--- src/rtl/rotate_sequencer.sv ---
// rotate_sequencer: rotates a 4x4 byte matrix by quarter-turns, one turn per cycle.
// Define ROTATE_SEQ_STATS_EN to add the blk_count output-handshake counter.
module rotate_sequencer (
    input  logic         clk,
    input  logic         rst_n,
    input  logic         in_valid,
    output logic         in_ready,
    input  logic [127:0] in_block,
    input  logic [1:0]   in_count,
    input  logic         in_dir,
    output logic         out_valid,
    input  logic         out_ready,
    output logic [127:0] out_block,
    output logic         busy
`ifdef ROTATE_SEQ_STATS_EN
    ,
    output logic [15:0]  blk_count
`endif
);
    typedef enum logic [1:0] {IDLE, ROTATE, DONE} state_t;

    state_t       state, state_nxt;
    logic [127:0] mat;
    logic [1:0]   rem;
    logic         dir;

    // Byte (r,c) lives at bits [127-8*(4r+c) -: 8]
    function automatic logic [127:0] quarter(input logic [127:0] m, input logic ccw);
        logic [127:0] q;
        q = '0;
        for (int i = 0; i < 4; i++)
            for (int j = 0; j < 4; j++)
                q[127-8*(4*i+j) -: 8] = ccw ? m[127-8*(4*j+3-i) -: 8] : m[127-8*(4*(3-j)+i) -: 8];
        return q;
    endfunction

    always_comb begin
        state_nxt = state;
        in_ready  = (state == IDLE);
        out_valid = (state == DONE);
        busy      = (state != IDLE);
        out_block = mat;
        case (state)
            IDLE:    if (in_valid) state_nxt = (in_count != 2'd0) ? ROTATE : DONE;
            ROTATE:  if (rem == 2'd1) state_nxt = DONE;
            DONE:    if (out_ready) state_nxt = IDLE;
            default: state_nxt = IDLE;
        endcase
    end

    always_ff @(posedge clk or negedge rst_n) begin
        if (!rst_n) begin
            state <= IDLE;
            mat   <= '0;
            rem   <= '0;
            dir   <= 1'b0;
        end else begin
            state <= state_nxt;
            if (state == IDLE && in_valid) begin
                mat <= in_block;
                rem <= in_count;
                dir <= in_dir;
            end else if (state == ROTATE) begin
                mat <= quarter(mat, dir);
                rem <= rem - 2'd1;
            end
        end
    end

`ifdef ROTATE_SEQ_STATS_EN
    always_ff @(posedge clk or negedge rst_n) begin
        if (!rst_n) blk_count <= '0;
        else if (state == DONE && out_ready) blk_count <= blk_count + 16'd1;
    end
`endif
endmodule

--- config.mk ---
export PLATFORM = asap7
export DESIGN_NAME = rotate_sequencer
export DESIGN_NICKNAME = d
export VERILOG_FILES = /design/src/rtl/rotate_sequencer.sv
export SDC_FILE = /design/constraint.sdc
export NUM_CORES = 1
export LEC_CHECK = 0
export BUFFER_PORTS_ARGS = -buffer_cell BUFx2_ASAP7_75t_R
export CAP_MARGIN = 20
export CORE_MARGIN = 1.2
export CORE_UTILIZATION = 40
export CORNER = BC
export CTS_CLUSTER_SIZE = 16
export DETAILED_ROUTE_END_ITERATION = 10
export PLACE_DENSITY = 0.67
export SYNTH_ARGS = -nofsm -noshare
export SYNTH_HDL_FRONTEND = slang
export SYNTH_SLANG_ARGS = --single-unit
--- constraint.sdc ---
# times in ps, capacitances in fF
create_clock -name clk -period 180 [get_ports clk]
set_clock_uncertainty 10 [all_clocks]
set_input_delay 9 -clock clk [delete_from_list [all_inputs] [get_ports clk]]
set_output_delay 9 -clock clk [all_outputs]
set_load 2 [all_outputs]
# Word-level counts from Yosys, hierarchy flattened
# Cells that the tools add are included.
[word_totals]
latchBits = 0
ramBits = 0
mem_count = 0
wordCells = 42
romBits = 0
out_inout_bits = 131
register_bits = 133
input_bits = 135
[classes]
addsub = 1
magnitude_cmp = 0
n_bitwise = 0
div = 0
n_reduce_logical = 6
mul = 0
n_mux = 25
n_eq_ne = 6
shift = 0
[ops]
columns = ["cell", "count"]
rows = [
  ["2-to-1 mux 128 bit", 2],
  ["2-to-1 mux 8 bit", 16],
  ["2-to-1 mux 2 bit", 6],
  ["case mux 2 bit (3 select lines)", 1],
  ["nonzero test 2 bit", 3],
  ["equality test 2 x 1 -> 1 bit (second input constant)", 2],
  ["inequality test 2 bit (second input constant)", 2],
  ["AND reduction 3 bit", 1],
  ["equality test 2 bit (second input constant)", 1],
  ["logical NOT 2 bit", 1],
  ["inequality test 2 x 1 -> 1 bit (second input constant)", 1],
  ["subtractor 2 x 1 -> 2 bit (second input constant)", 1],
  ["logical AND 1 bit", 1],
]

# Longest topological paths before layout
# Gate-level depths: netlist of run 1.
[logic_depth]
word_depth = 4
mapped_depth = 7
depth_no_buf = 4

# Worst setup path before layout of run 1
# OpenSTA, ideal clock, no wires.
[synth_path]
kind = "register -> register"
startpoint = "register state[0]"
endpoint = "register mat[82], in the netlist out_block[82]"
t_arrival_ps = 154.5
slack_ps = 0.8
path_buffers = 3
setup_ps = 14.7
period_less_slack_ps = 179.2
stages_incl_launch_ff = 8
required_time_ps = 155.3
cell_sequence = "DFFASRHQNx1 -> BUFx6f -> NAND3x2 -> BUFx6f -> BUFx6f -> OA211x2 -> OR3x1 -> OA21x2"
[synth_between]
elab_chain_cells = 3
elab_cells_between_ends = 5
classes_between = "eq/ne (1); mux (1); reduce/logical (3)"
[synth_lines]
columns = ["element", "line_no", "source"]
rows = [
  ["from (decl)", "22", "state_t state, state_nxt;"],
  ["from (signal assigned)", "58", "state <= state_nxt;"],
  ["logical NOT 2 bit", "59", "if (state == IDLE && in_valid) begin"],
  ["logical AND 1 bit", "59", ""],
  ["2-to-1 mux 128 bit or nonzero test 2 bit (tied branches)", "-", ""],
  ["to (signal assigned)", "60", "mat <= in_block;"],
  ["to (signal assigned)", "64", "mat <= quarter(mat, dir);"],
  ["to (decl)", "23", "logic [127:0] mat;"],
]
# Parallel ways exist; a longest one is shown, timed or not.
# A chain may end at the register's enable or synchronous reset.

# Worst setup path after layout of run 1
[layout_path]
startpoint = "register state[1]"
endpoint = "register mat[113], in the netlist out_block[113]"
# Same word-level chain as after synthesis.

==> metrics.yaml, run 1 <==
outcome:
  status: "finished, violations left"
  failed_checks: "setup timing"
cts:
  htreeDepth: 4
  cts.clk_slew.worst_paths_ps: 13
  cts_tree: "done"
  cts_root_buf: "BUFx4"
  cts_buffers: 17
  clock_latency_ps: 64
  cts.sinks: 133
  cts_buffer_depth: 2
yosys:
  synth_cells: 1015
  syn_area_sq_um: 128
  postSynthAreaPerCell_sq_um: 0.126
  ys_top_cells_by_area: "DFFASRHQNx1 39%, OA211x2 12%, OA21x2 11%, NAND2x1 8.9%, AND2x2 8.8%"
  synth-seq-cells: 133
  yosys.area.top_type: "DFFASRHQNx1"
  yosys_warnings: 1
  yosys.area.top_type_share: 0.393
  ys_seq_area_frac: 0.393
  yosysUniqueCellTypes: 22
timing:
  finalCritPeriodShare: 1.10
  relSlewSlack: 0.653
  worstMarginPinSlew_ps: 111
  report.final.setup_viol: 132
  finalHoldViolations: 0
  max_freq_mhz: 5030
  final_max_slew_viol_count: 0
  rsz0062_at_grt: "yes"
  finalCriticalPeriod_ps: 199
  timing.final.ws_setup_ps: -18.7
worst_setup_path:
  cp-start-kind: "register"
  path_class: "register to register"
  critPathTopFamily: "buffers and inverters"
  worstPathMaxFanout: 8
  path_cells: "BUFx6f > NAND3x2 > BUFx6f > BUFx4f > OA211x2 > OR3x1 > OA21x2"
  r2r_setup_slack_ps: -19
  cp_slowest_stage_delay_ps: 47
  path_buf_inv: 3
  cp.required_ps: 219
  end_kind: "register"
  path_depth: 7
  reg2reg_depth: 7
  cp_common_cell: "BUFx6f"
  cp_slowest_cell: "DFFASRHQNx1"
  crit_arrival_ps: 237
power:
  total_power_mw: 10.5
  p_per_area_mw_per_mm2: 54000
  p_leak_nw: 116
  peakVddDrop_mv: 13.7
floorplan:
  num_rows: 65
  dieArea_sq_um: 412
  core_area_sq_um: 313
  start_util: 0.410
  num_io_pins: 266
  die_y_um: 20.3
  die_w_um: 20.3
placed_design:
  io_buffers: 265
  place.gp.congestion: 0.556
  placedInstanceArea_sq_um: 158
  post-dp-hpwl_um: 2600
global_routing:
  grt_pass1_vias: 11700
  grt_usage: 0.109
  use_m3: 0.222
  gr-total-overflow: 0
  use_m2: 0.243
  grt-busiest-layer: "M2"
  grt_pass1_wl_um: 5850
  use_m4: 0.0382
  grt_max_degree: 37
route:
  wirelength_um: 4040
  drtIter0Drc: 273
  final_antenna_net_count: 0
  firstDrtPassIters: 4
  via_count: 12900
  drc: 0
  vias_per_cell: 6.76
  post_drt_wl_per_cell_um: 2.11
layout:
  regArea_sq_um: 50.4
  fillers: 1554
  final_nets: 1906
  antenna_cells: 0
  final_cell_mix: "587 x BUFx2, 133 x DFFASRHQNx1, 133 x TIEHIx1"
  layout-drive-gt1-share: 0.628
  stdcell_area_sq_um: 194
  syn_to_final_growth_pct: 51.3
  multi_input_area_sq_um: 65.3
  layout_commonest_cell: "BUFx2"
job:
  drv_cap: 0
hold_path:
  min_path_type: "primary input to register"
  hold_path_depth: 6
==> where the power goes <==
group,switching [mW],internal [mW]
Clock,0.525,0.650
Combinational,3.04,3.79
Sequential,0.421,2.04
==> registers in the layout, summed over array words and instances, names as in the netlist <==
name       cells
state          2
out_block    128
rem            2
dir            1
==> worst reg2reg max path, stage by stage (launching register included) <==
cell         delay (ps)
DFFASRHQNx1          47
BUFx6f               20
NAND3x2              18
BUFx6f               19
BUFx4f               21
OA211x2              20
OR3x1                12
OA21x2               17
==> repair_timing <==
action	4_1_cts	5_1_grt
hold endpoints to repair	266	12
pin swaps	8	49
hold buffers	313	13
setup buffers	4	11
endpoints found under the setup margin	131	133
gates cloned	2	18
resized for setup	17	61
==> per-layer routing <==
layer / up-vias / routed length [um]
M1: 4752 / -
M2: 6876 / 1350
M3: 1135 / 1970
M4: 180 / 550
M5: 0 / 172
M6: 0 / 0
M7: - / 0
==> cells in the mapped netlist <==
master / count
AO22x1: 1
AND3x1: 1
NAND2x1: 131
OA33x2: 1
AOI22x1: 1
OA21x2: 132
AO21x1: 2
NAND3x2: 1
OA211x2: 128
BUFx4f: 1
AND3x4: 1
OR3x1: 129
INVx2: 1
OAI22x1: 1
OAI21x1: 3
INVx1: 131
TIEHIx1: 1
BUFx3: 20
BUFx6f: 14
AND2x2: 129
DFFASRHQNx1: 133
BUFx2: 53
==> cell families (layout without fill, tap and decap cells) <==
family | count (synthesis) | count (layout) | share of synthesized area
other | 1 | 133 | 0.000341
AOI/OAI and AO/OA | 269 | 269 | 0.230
and+or+nand+nor | 392 | 394 | 0.270
buffers and inverters | 220 | 855 | 0.106
DFF | 133 | 133 | 0.393
==> cell type report <==
cell class / count / area share
Clock buffer: 20 / 0.0202
Clock inverter: 12 / 0.00579
Tap cell: 130 / 0.0196
Sequential cell: 133 / 0.260
Tie cell: 133 / 0.0300
Inverter: 132 / 0.0299
Timing Repair Buffer: 691 / 0.298
Multi-Input combinational cell: 663 / 0.337
==> metrics by stage <==
step,hold WS [ps],worst slack (ps),setup TNS (ps),utilization,cells
final,1.63,-18.7,-1749,0.620,1914
after global routing,-0.297,-20.1,-2204,0.620,1914
after CTS,-17.2,-9.26,-892,0.597,1873
after detailed placement,8.45,-9.86,-766,0.504,1522
after global placement,8.65,-8.08,-586,0.504,1522
after floorplan,-17.9,0.796,0,-,1147
==> path summary, 6_finish.rpt <==
check | startpoint | end
min in group asynchronous | rst_n | out_block[76]
max | state[1] | out_block[113]
min | in_block[124] | out_block[124]
max reg2reg | state[1] | out_block[113]
min reg2reg | out_block[59] | out_block[59]
max in group asynchronous | rst_n | out_block[126]
Note: power is estimated with default switching activity, not from simulation.
==> inputs of run 2 (changes only) <==
CORE_UTILIZATION = 49   (was 40)
PLACE_DENSITY = 0.8   (was 0.67)
==> run 2 against run 1 <==
Compared with the run above:
- the flow still finishes with violations (setup timing)
- clock-buffer cell count fell by 2
- largest power group unchanged
- final area fell by 1.4%
- sequential power barely moved
- final cell count fell by 2.1%
- register-to-register slack got worse by 8 ps
- highest routed layer unchanged
==> metrics.yaml, run 2 (synthesized netlist as in run 1, its figures left out) <==
global_routing:
  use_m4: 0.0464
  gr-total-overflow: 0
  grt_pass1_wl_um: 6240
  use_m3: 0.299
  grt_pass1_vias: 11900
  grt-busiest-layer: "M2"
  grt_max_degree: 33
  grt_usage: 0.140
  use_m2: 0.300
floorplan:
  start_util: 0.500
  num_rows: 59
  dieArea_sq_um: 345
  die_y_um: 18.6
  core_area_sq_um: 256
  die_w_um: 18.6
  num_io_pins: 266
timing:
  finalHoldViolations: 0
  finalCritPeriodShare: 1.15
  report.final.setup_viol: 133
  max_freq_mhz: 4840
  finalCriticalPeriod_ps: 207
  relSlewSlack: 0.631
  timing.final.ws_setup_ps: -26.7
  hold_slack_ps: 2.18
  setup_tns_ps: -2903
  final_max_slew_viol_count: 0
  rsz0062_at_grt: "yes"
  worstMarginPinSlew_ps: 118
cts:
  htreeDepth: 4
  cts.clk_slew.worst_paths_ps: 15
  cts.sinks: 133
  cts_root_buf: "BUFx4"
  clock_latency_ps: 63
  cts_tree: "done"
  cts_buffers: 17
  cts_buffer_depth: 2
placed_design:
  place.gp.congestion: 0.565
  io_buffers: 265
  post-dp-hpwl_um: 2580
layout:
  layout_commonest_cell: "BUFx2"
  layout-drive-gt1-share: 0.622
  final_core_utilization: 0.745
  antenna_cells: 0
  final_nets: 1880
  final_cell_mix: "555 x BUFx2, 133 x DFFASRHQNx1, 133 x TIEHIx1"
  syn_to_final_growth_pct: 49.1
  fillers: 1127
  regArea_sq_um: 50.4
  largest_reg_flops: 128
  multi_input_area_sq_um: 64.4
outcome:
  status: "finished, violations left"
  failed_checks: "setup timing"
route:
  drtIter0Drc: 317
  firstDrtPassIters: 4
  wirelength_um: 4110
  m2_length_um: 1240
  routed-wl-m4_um: 596
  post_drt_wl_per_cell_um: 2.19
  dr_wl_m3_um: 2100
  drc: 0
  vias_per_cell: 6.93
  final_antenna_net_count: 0
  via_count: 13000
worst_setup_path:
  path_depth: 7
  cp_slowest_cell: "DFFASRHQNx1"
  reg2reg_depth: 7
  critPathTopFamily: "buffers and inverters"
  cp.required_ps: 216
  path_buf_inv: 3
  path_cells: "BUFx6f > NAND3x2 > BUFx6f > BUFx4f > OA211x2 > OR3x1 > OA21x2"
  rr_endpoint: "out_block[121]"
  r2r-start: "state[0]"
  cp_slowest_stage_delay_ps: 53
  cp-startpoint: "state[0]"
  cp-start-kind: "register"
  path_class: "register to register"
  cp_common_cell: "BUFx6f"
  worstPathMaxFanout: 13
  crit_arrival_ps: 243
  end_kind: "register"
  r2r_setup_slack_ps: -27
power:
  p_leak_nw: 114
  peakVddDrop_mv: 21.9
  total_power_mw: 10.5
  p_per_area_mw_per_mm2: 54800
hold_path:
  min_path_type: "primary input to register"
  min_to: "out_block[106]"
  hp-start: "in_block[106]"
  hold_path_depth: 6
job:
  drv_cap: 0
## run 2: changes by cell type in the layout (fill, tap and decap cells not counted), moves of 2 or more
cell	delta
INVx3	+6
AND2x4	-10
BUFx2	-32
INVx5	-3
BUFx4f	+6
BUFx12	-2
AND2x2	+10
BUFx3	-5
INVx4	-2
BUFx6f	+5
## run 2: power by group
part	leakage [nW]	switching, mW	internal (mW)
combinational	93.2	3.07	3.85
clock	4.09	0.494	0.587
sequential	16.3	0.438	2.04
total	114	4.00	6.47
## run 2: worst max path at each step
| stage | slack [ps] | endpoint |
|---|---|---|
| 2_1_floorplan | 0.8 | out_block[82] |
| 3_3_place_gp | -15 | out_block[90] |
| 3_5_place_dp | -18 | out_block[93] |
| 4_1_cts | -17 | in_ready |
| 5_1_grt | -30 | out_block[62] |
| 6_report | -27 | out_block[121] |
## run 2: area by class of cell
| class | count | area share |
|---|---|---|
| multi-input combinational | 662 | 0.337 |
| timing repair buffer | 666 | 0.297 |
| sequential | 133 | 0.264 |
| inverter | 132 | 0.0304 |
| tie | 133 | 0.0304 |
| clock buffer | 18 | 0.0185 |
| tap | 118 | 0.0180 |
| clock inverter | 12 | 0.00526 |
## run 2: worst min-delay path, cell delays in order
cell    delay (ps)
BUFx2           11
BUFx2           12
BUFx2           12
AND2x2          13
OR3x1           19
OA21x2          12
## run 2: timing repair
item	CTS	global route
setup endpoints to repair	132	135
endpoints found under the hold margin	266	2
pin swaps	13	15
setup buffers	12	9
hold buffers	294	2
gates resized for setup	62	27
cloned	12	5
## run 2: through the flow
stage	instances	worst slack, ps	instance area, sq um
floorplan	1147	0.796	134
global placement	1514	-14.9	158
detailed placement	1514	-18.0	158
CTS	1862	-16.6	189
global route	1874	-30.2	191
finish	1874	-26.7	191
## run 2: per-layer routing
metal / vias to the layer above / part of all wire
M1: 4696 / -
M4: 167 / 0.15
M3: 1266 / 0.51
M7: - / 0
M5: 0 / 0.042
M6: 0 / 0
M2: 6855 / 0.30
==> inputs of run 3 (changes only) <==
CTS_BUF_LIST = BUFx16f_ASAP7_75t_R   (was unset)
==> run 3 against run 2 <==
Compared with the run above:
- the flow still finishes with violations (setup timing)
- critical path depth shrank 1
- worst hold slack gained 3.2 ps
- non-clock buffer count shrank 135
- critical endpoint is now out_block[66]
==> metrics.yaml, run 3 (synthesized netlist as in run 1, its figures left out) <==
placed_design:
  io_buffers: 265
  placedInstanceArea_sq_um: 158
  post-place-ws_ps: -18.0
  place.gp.congestion: 0.565
  post-dp-hpwl_um: 2580
route:
  vias_per_cell: 7.08
  post_drt_wl_per_cell_um: 2.22
  via_count: 12300
  drc: 0
  firstDrtPassIters: 4
  wirelength_um: 3850
  drtIter0Drc: 240
  final_antenna_net_count: 0
layout:
  layout-drive-gt1-share: 0.591
  final_nets: 1744
  final_cell_mix: "424 x BUFx2, 133 x DFFASRHQNx1, 133 x TIEHIx1"
  syn_to_final_growth_pct: 43.5
  layout_commonest_cell: "BUFx2"
  largest_reg_flops: 128
  antenna_cells: 0
  fillers: 1183
  stdcell_area_sq_um: 184
floorplan:
  num_io_pins: 266
  core_area_sq_um: 256
  num_rows: 59
  die_y_um: 18.6
  start_util: 0.500
  dieArea_sq_um: 345
  die_w_um: 18.6
worst_setup_path:
  worstPathMaxFanout: 24
  end_kind: "register"
  cp-start-kind: "register"
  critPathTopFamily: "simple AND/OR/NAND/NOR gates"
  crit_arrival_ps: 224
  r2r_setup_slack_ps: -24
  path_buf_inv: 2
  path_class: "register to register"
  path_cells: "BUFx3 > AND3x4 > BUFx12f > AND2x2 > OR3x1 > OA21x2"
  reg2reg_depth: 6
  cp_slowest_cell: "DFFASRHQNx1"
  r2r-start: "state[0]"
  cp.required_ps: 200
  cp_slowest_stage_delay_ps: 43
  rr_endpoint: "out_block[66]"
cts:
  htreeDepth: 4
  cts.clk_slew.worst_paths_ps: 11
  cts_root_buf: "BUFx16f"
  cts_tree: "done"
  cts.sinks: 133
  cts_buffers: 17
  clock_latency_ps: 47
  cts_buffer_depth: 2
hold_path:
  hp-start: "in_block[102]"
  min_path_type: "primary input to register"
  hold_path_depth: 5
  min_to: "out_block[102]"
power:
  p_per_area_mw_per_mm2: 58600
  p_leak_nw: 111
  peakVddDrop_mv: 21.4
  total_power_mw: 10.8
timing:
  relSlewSlack: 0.668
  worstMarginPinSlew_ps: 106
  max_freq_mhz: 4900
  timing.final.ws_setup_ps: -24.2
  final_max_slew_viol_count: 0
  finalCritPeriodShare: 1.13
  finalHoldViolations: 0
  rsz0062_at_grt: "yes"
  report.final.setup_viol: 132
  hold_slack_ps: 5.40
  finalCriticalPeriod_ps: 204
global_routing:
  use_m2: 0.288
  use_m3: 0.275
  grt_max_degree: 37
  grt-busiest-layer: "M2"
  use_m4: 0.0429
  grt_usage: 0.131
  gr-total-overflow: 0
  grt_pass1_vias: 11100
  grt_pass1_wl_um: 5820
outcome:
  status: "finished, violations left"
  failed_checks: "setup timing"
job:
  drv_cap: 0
==> run 3: cell count changes in the layout (fill, tap and decap cells not counted), sizes merged <==
cell and delta:
INV +1, AND3 -1, BUF -136
==> run 3: metal layers <==
metal / share of wire / routed length [um]
M3: 0.50 / 1930
M7: 0 / 0
M2: 0.31 / 1210
M5: 0.041 / 159
M4: 0.14 / 552
M6: 0 / 0
==> run 3: worst reg2reg max path, delay by kind of cell (launching register included) <==
kind,cells,stage delay (ps)
compound gates,1,16
buf+inv,2,42
simple gates,3,76
flops,1,43
==> run 3: power by group <==
group	internal (mW)	total [mW]	switching [mW]
Combinational	3.80	6.83	3.03
Clock	0.899	1.46	0.564
Sequential	2.04	2.47	0.429
==> run 3: stage by stage <==
step / TNS (ps) / std cells / utilization
2_1_floorplan: 0 / 1147 / -
3_3_place_gp: -1479 / 1514 / 0.616
3_5_place_dp: -1794 / 1514 / 0.616
4_1_cts: -2028 / 1733 / 0.713
5_1_grt: -2856 / 1738 / 0.717
6_report: -2348 / 1738 / 0.717
==> run 3: cell type report <==
cell class	count	area (sq um)	area share
Multi-Input combinational cell	661	64.6	0.351
Sequential cell	133	50.4	0.274
Timing Repair Buffer	531	47.3	0.257
Inverter	132	5.83	0.0317
Tie cell	133	5.82	0.0316
Clock buffer	17	5.45	0.0296
Tap cell	118	3.44	0.0187
Clock inverter	13	1.06	0.00579
==> run 3: how the worst max path moves through the flow <==
| stage | to | start | cells after the start |
|---|---|---|---|
| 3_5_place_dp | out_block[93] | state[0] | 7 |
| 2_1_floorplan | out_block[82] | state[0] | 7 |
| 5_1_grt | out_block[91] | state[0] | 8 |
| 3_3_place_gp | out_block[90] | state[0] | 7 |
| 4_1_cts | out_block[117] | state[0] | 7 |
| 6_report | out_block[66] | state[0] | 6 |
==> run 3: timing repair <==
item | 4_1_cts | 5_1_grt
setup buffers | 16 | 3
pin swaps | 46 | 15
resized for setup | 84 | 22
endpoints found under the setup margin | 132 | 133
endpoints found under the hold margin | 192 | 0
gates cloned | 12 | 6
hold buffers | 162 | 0
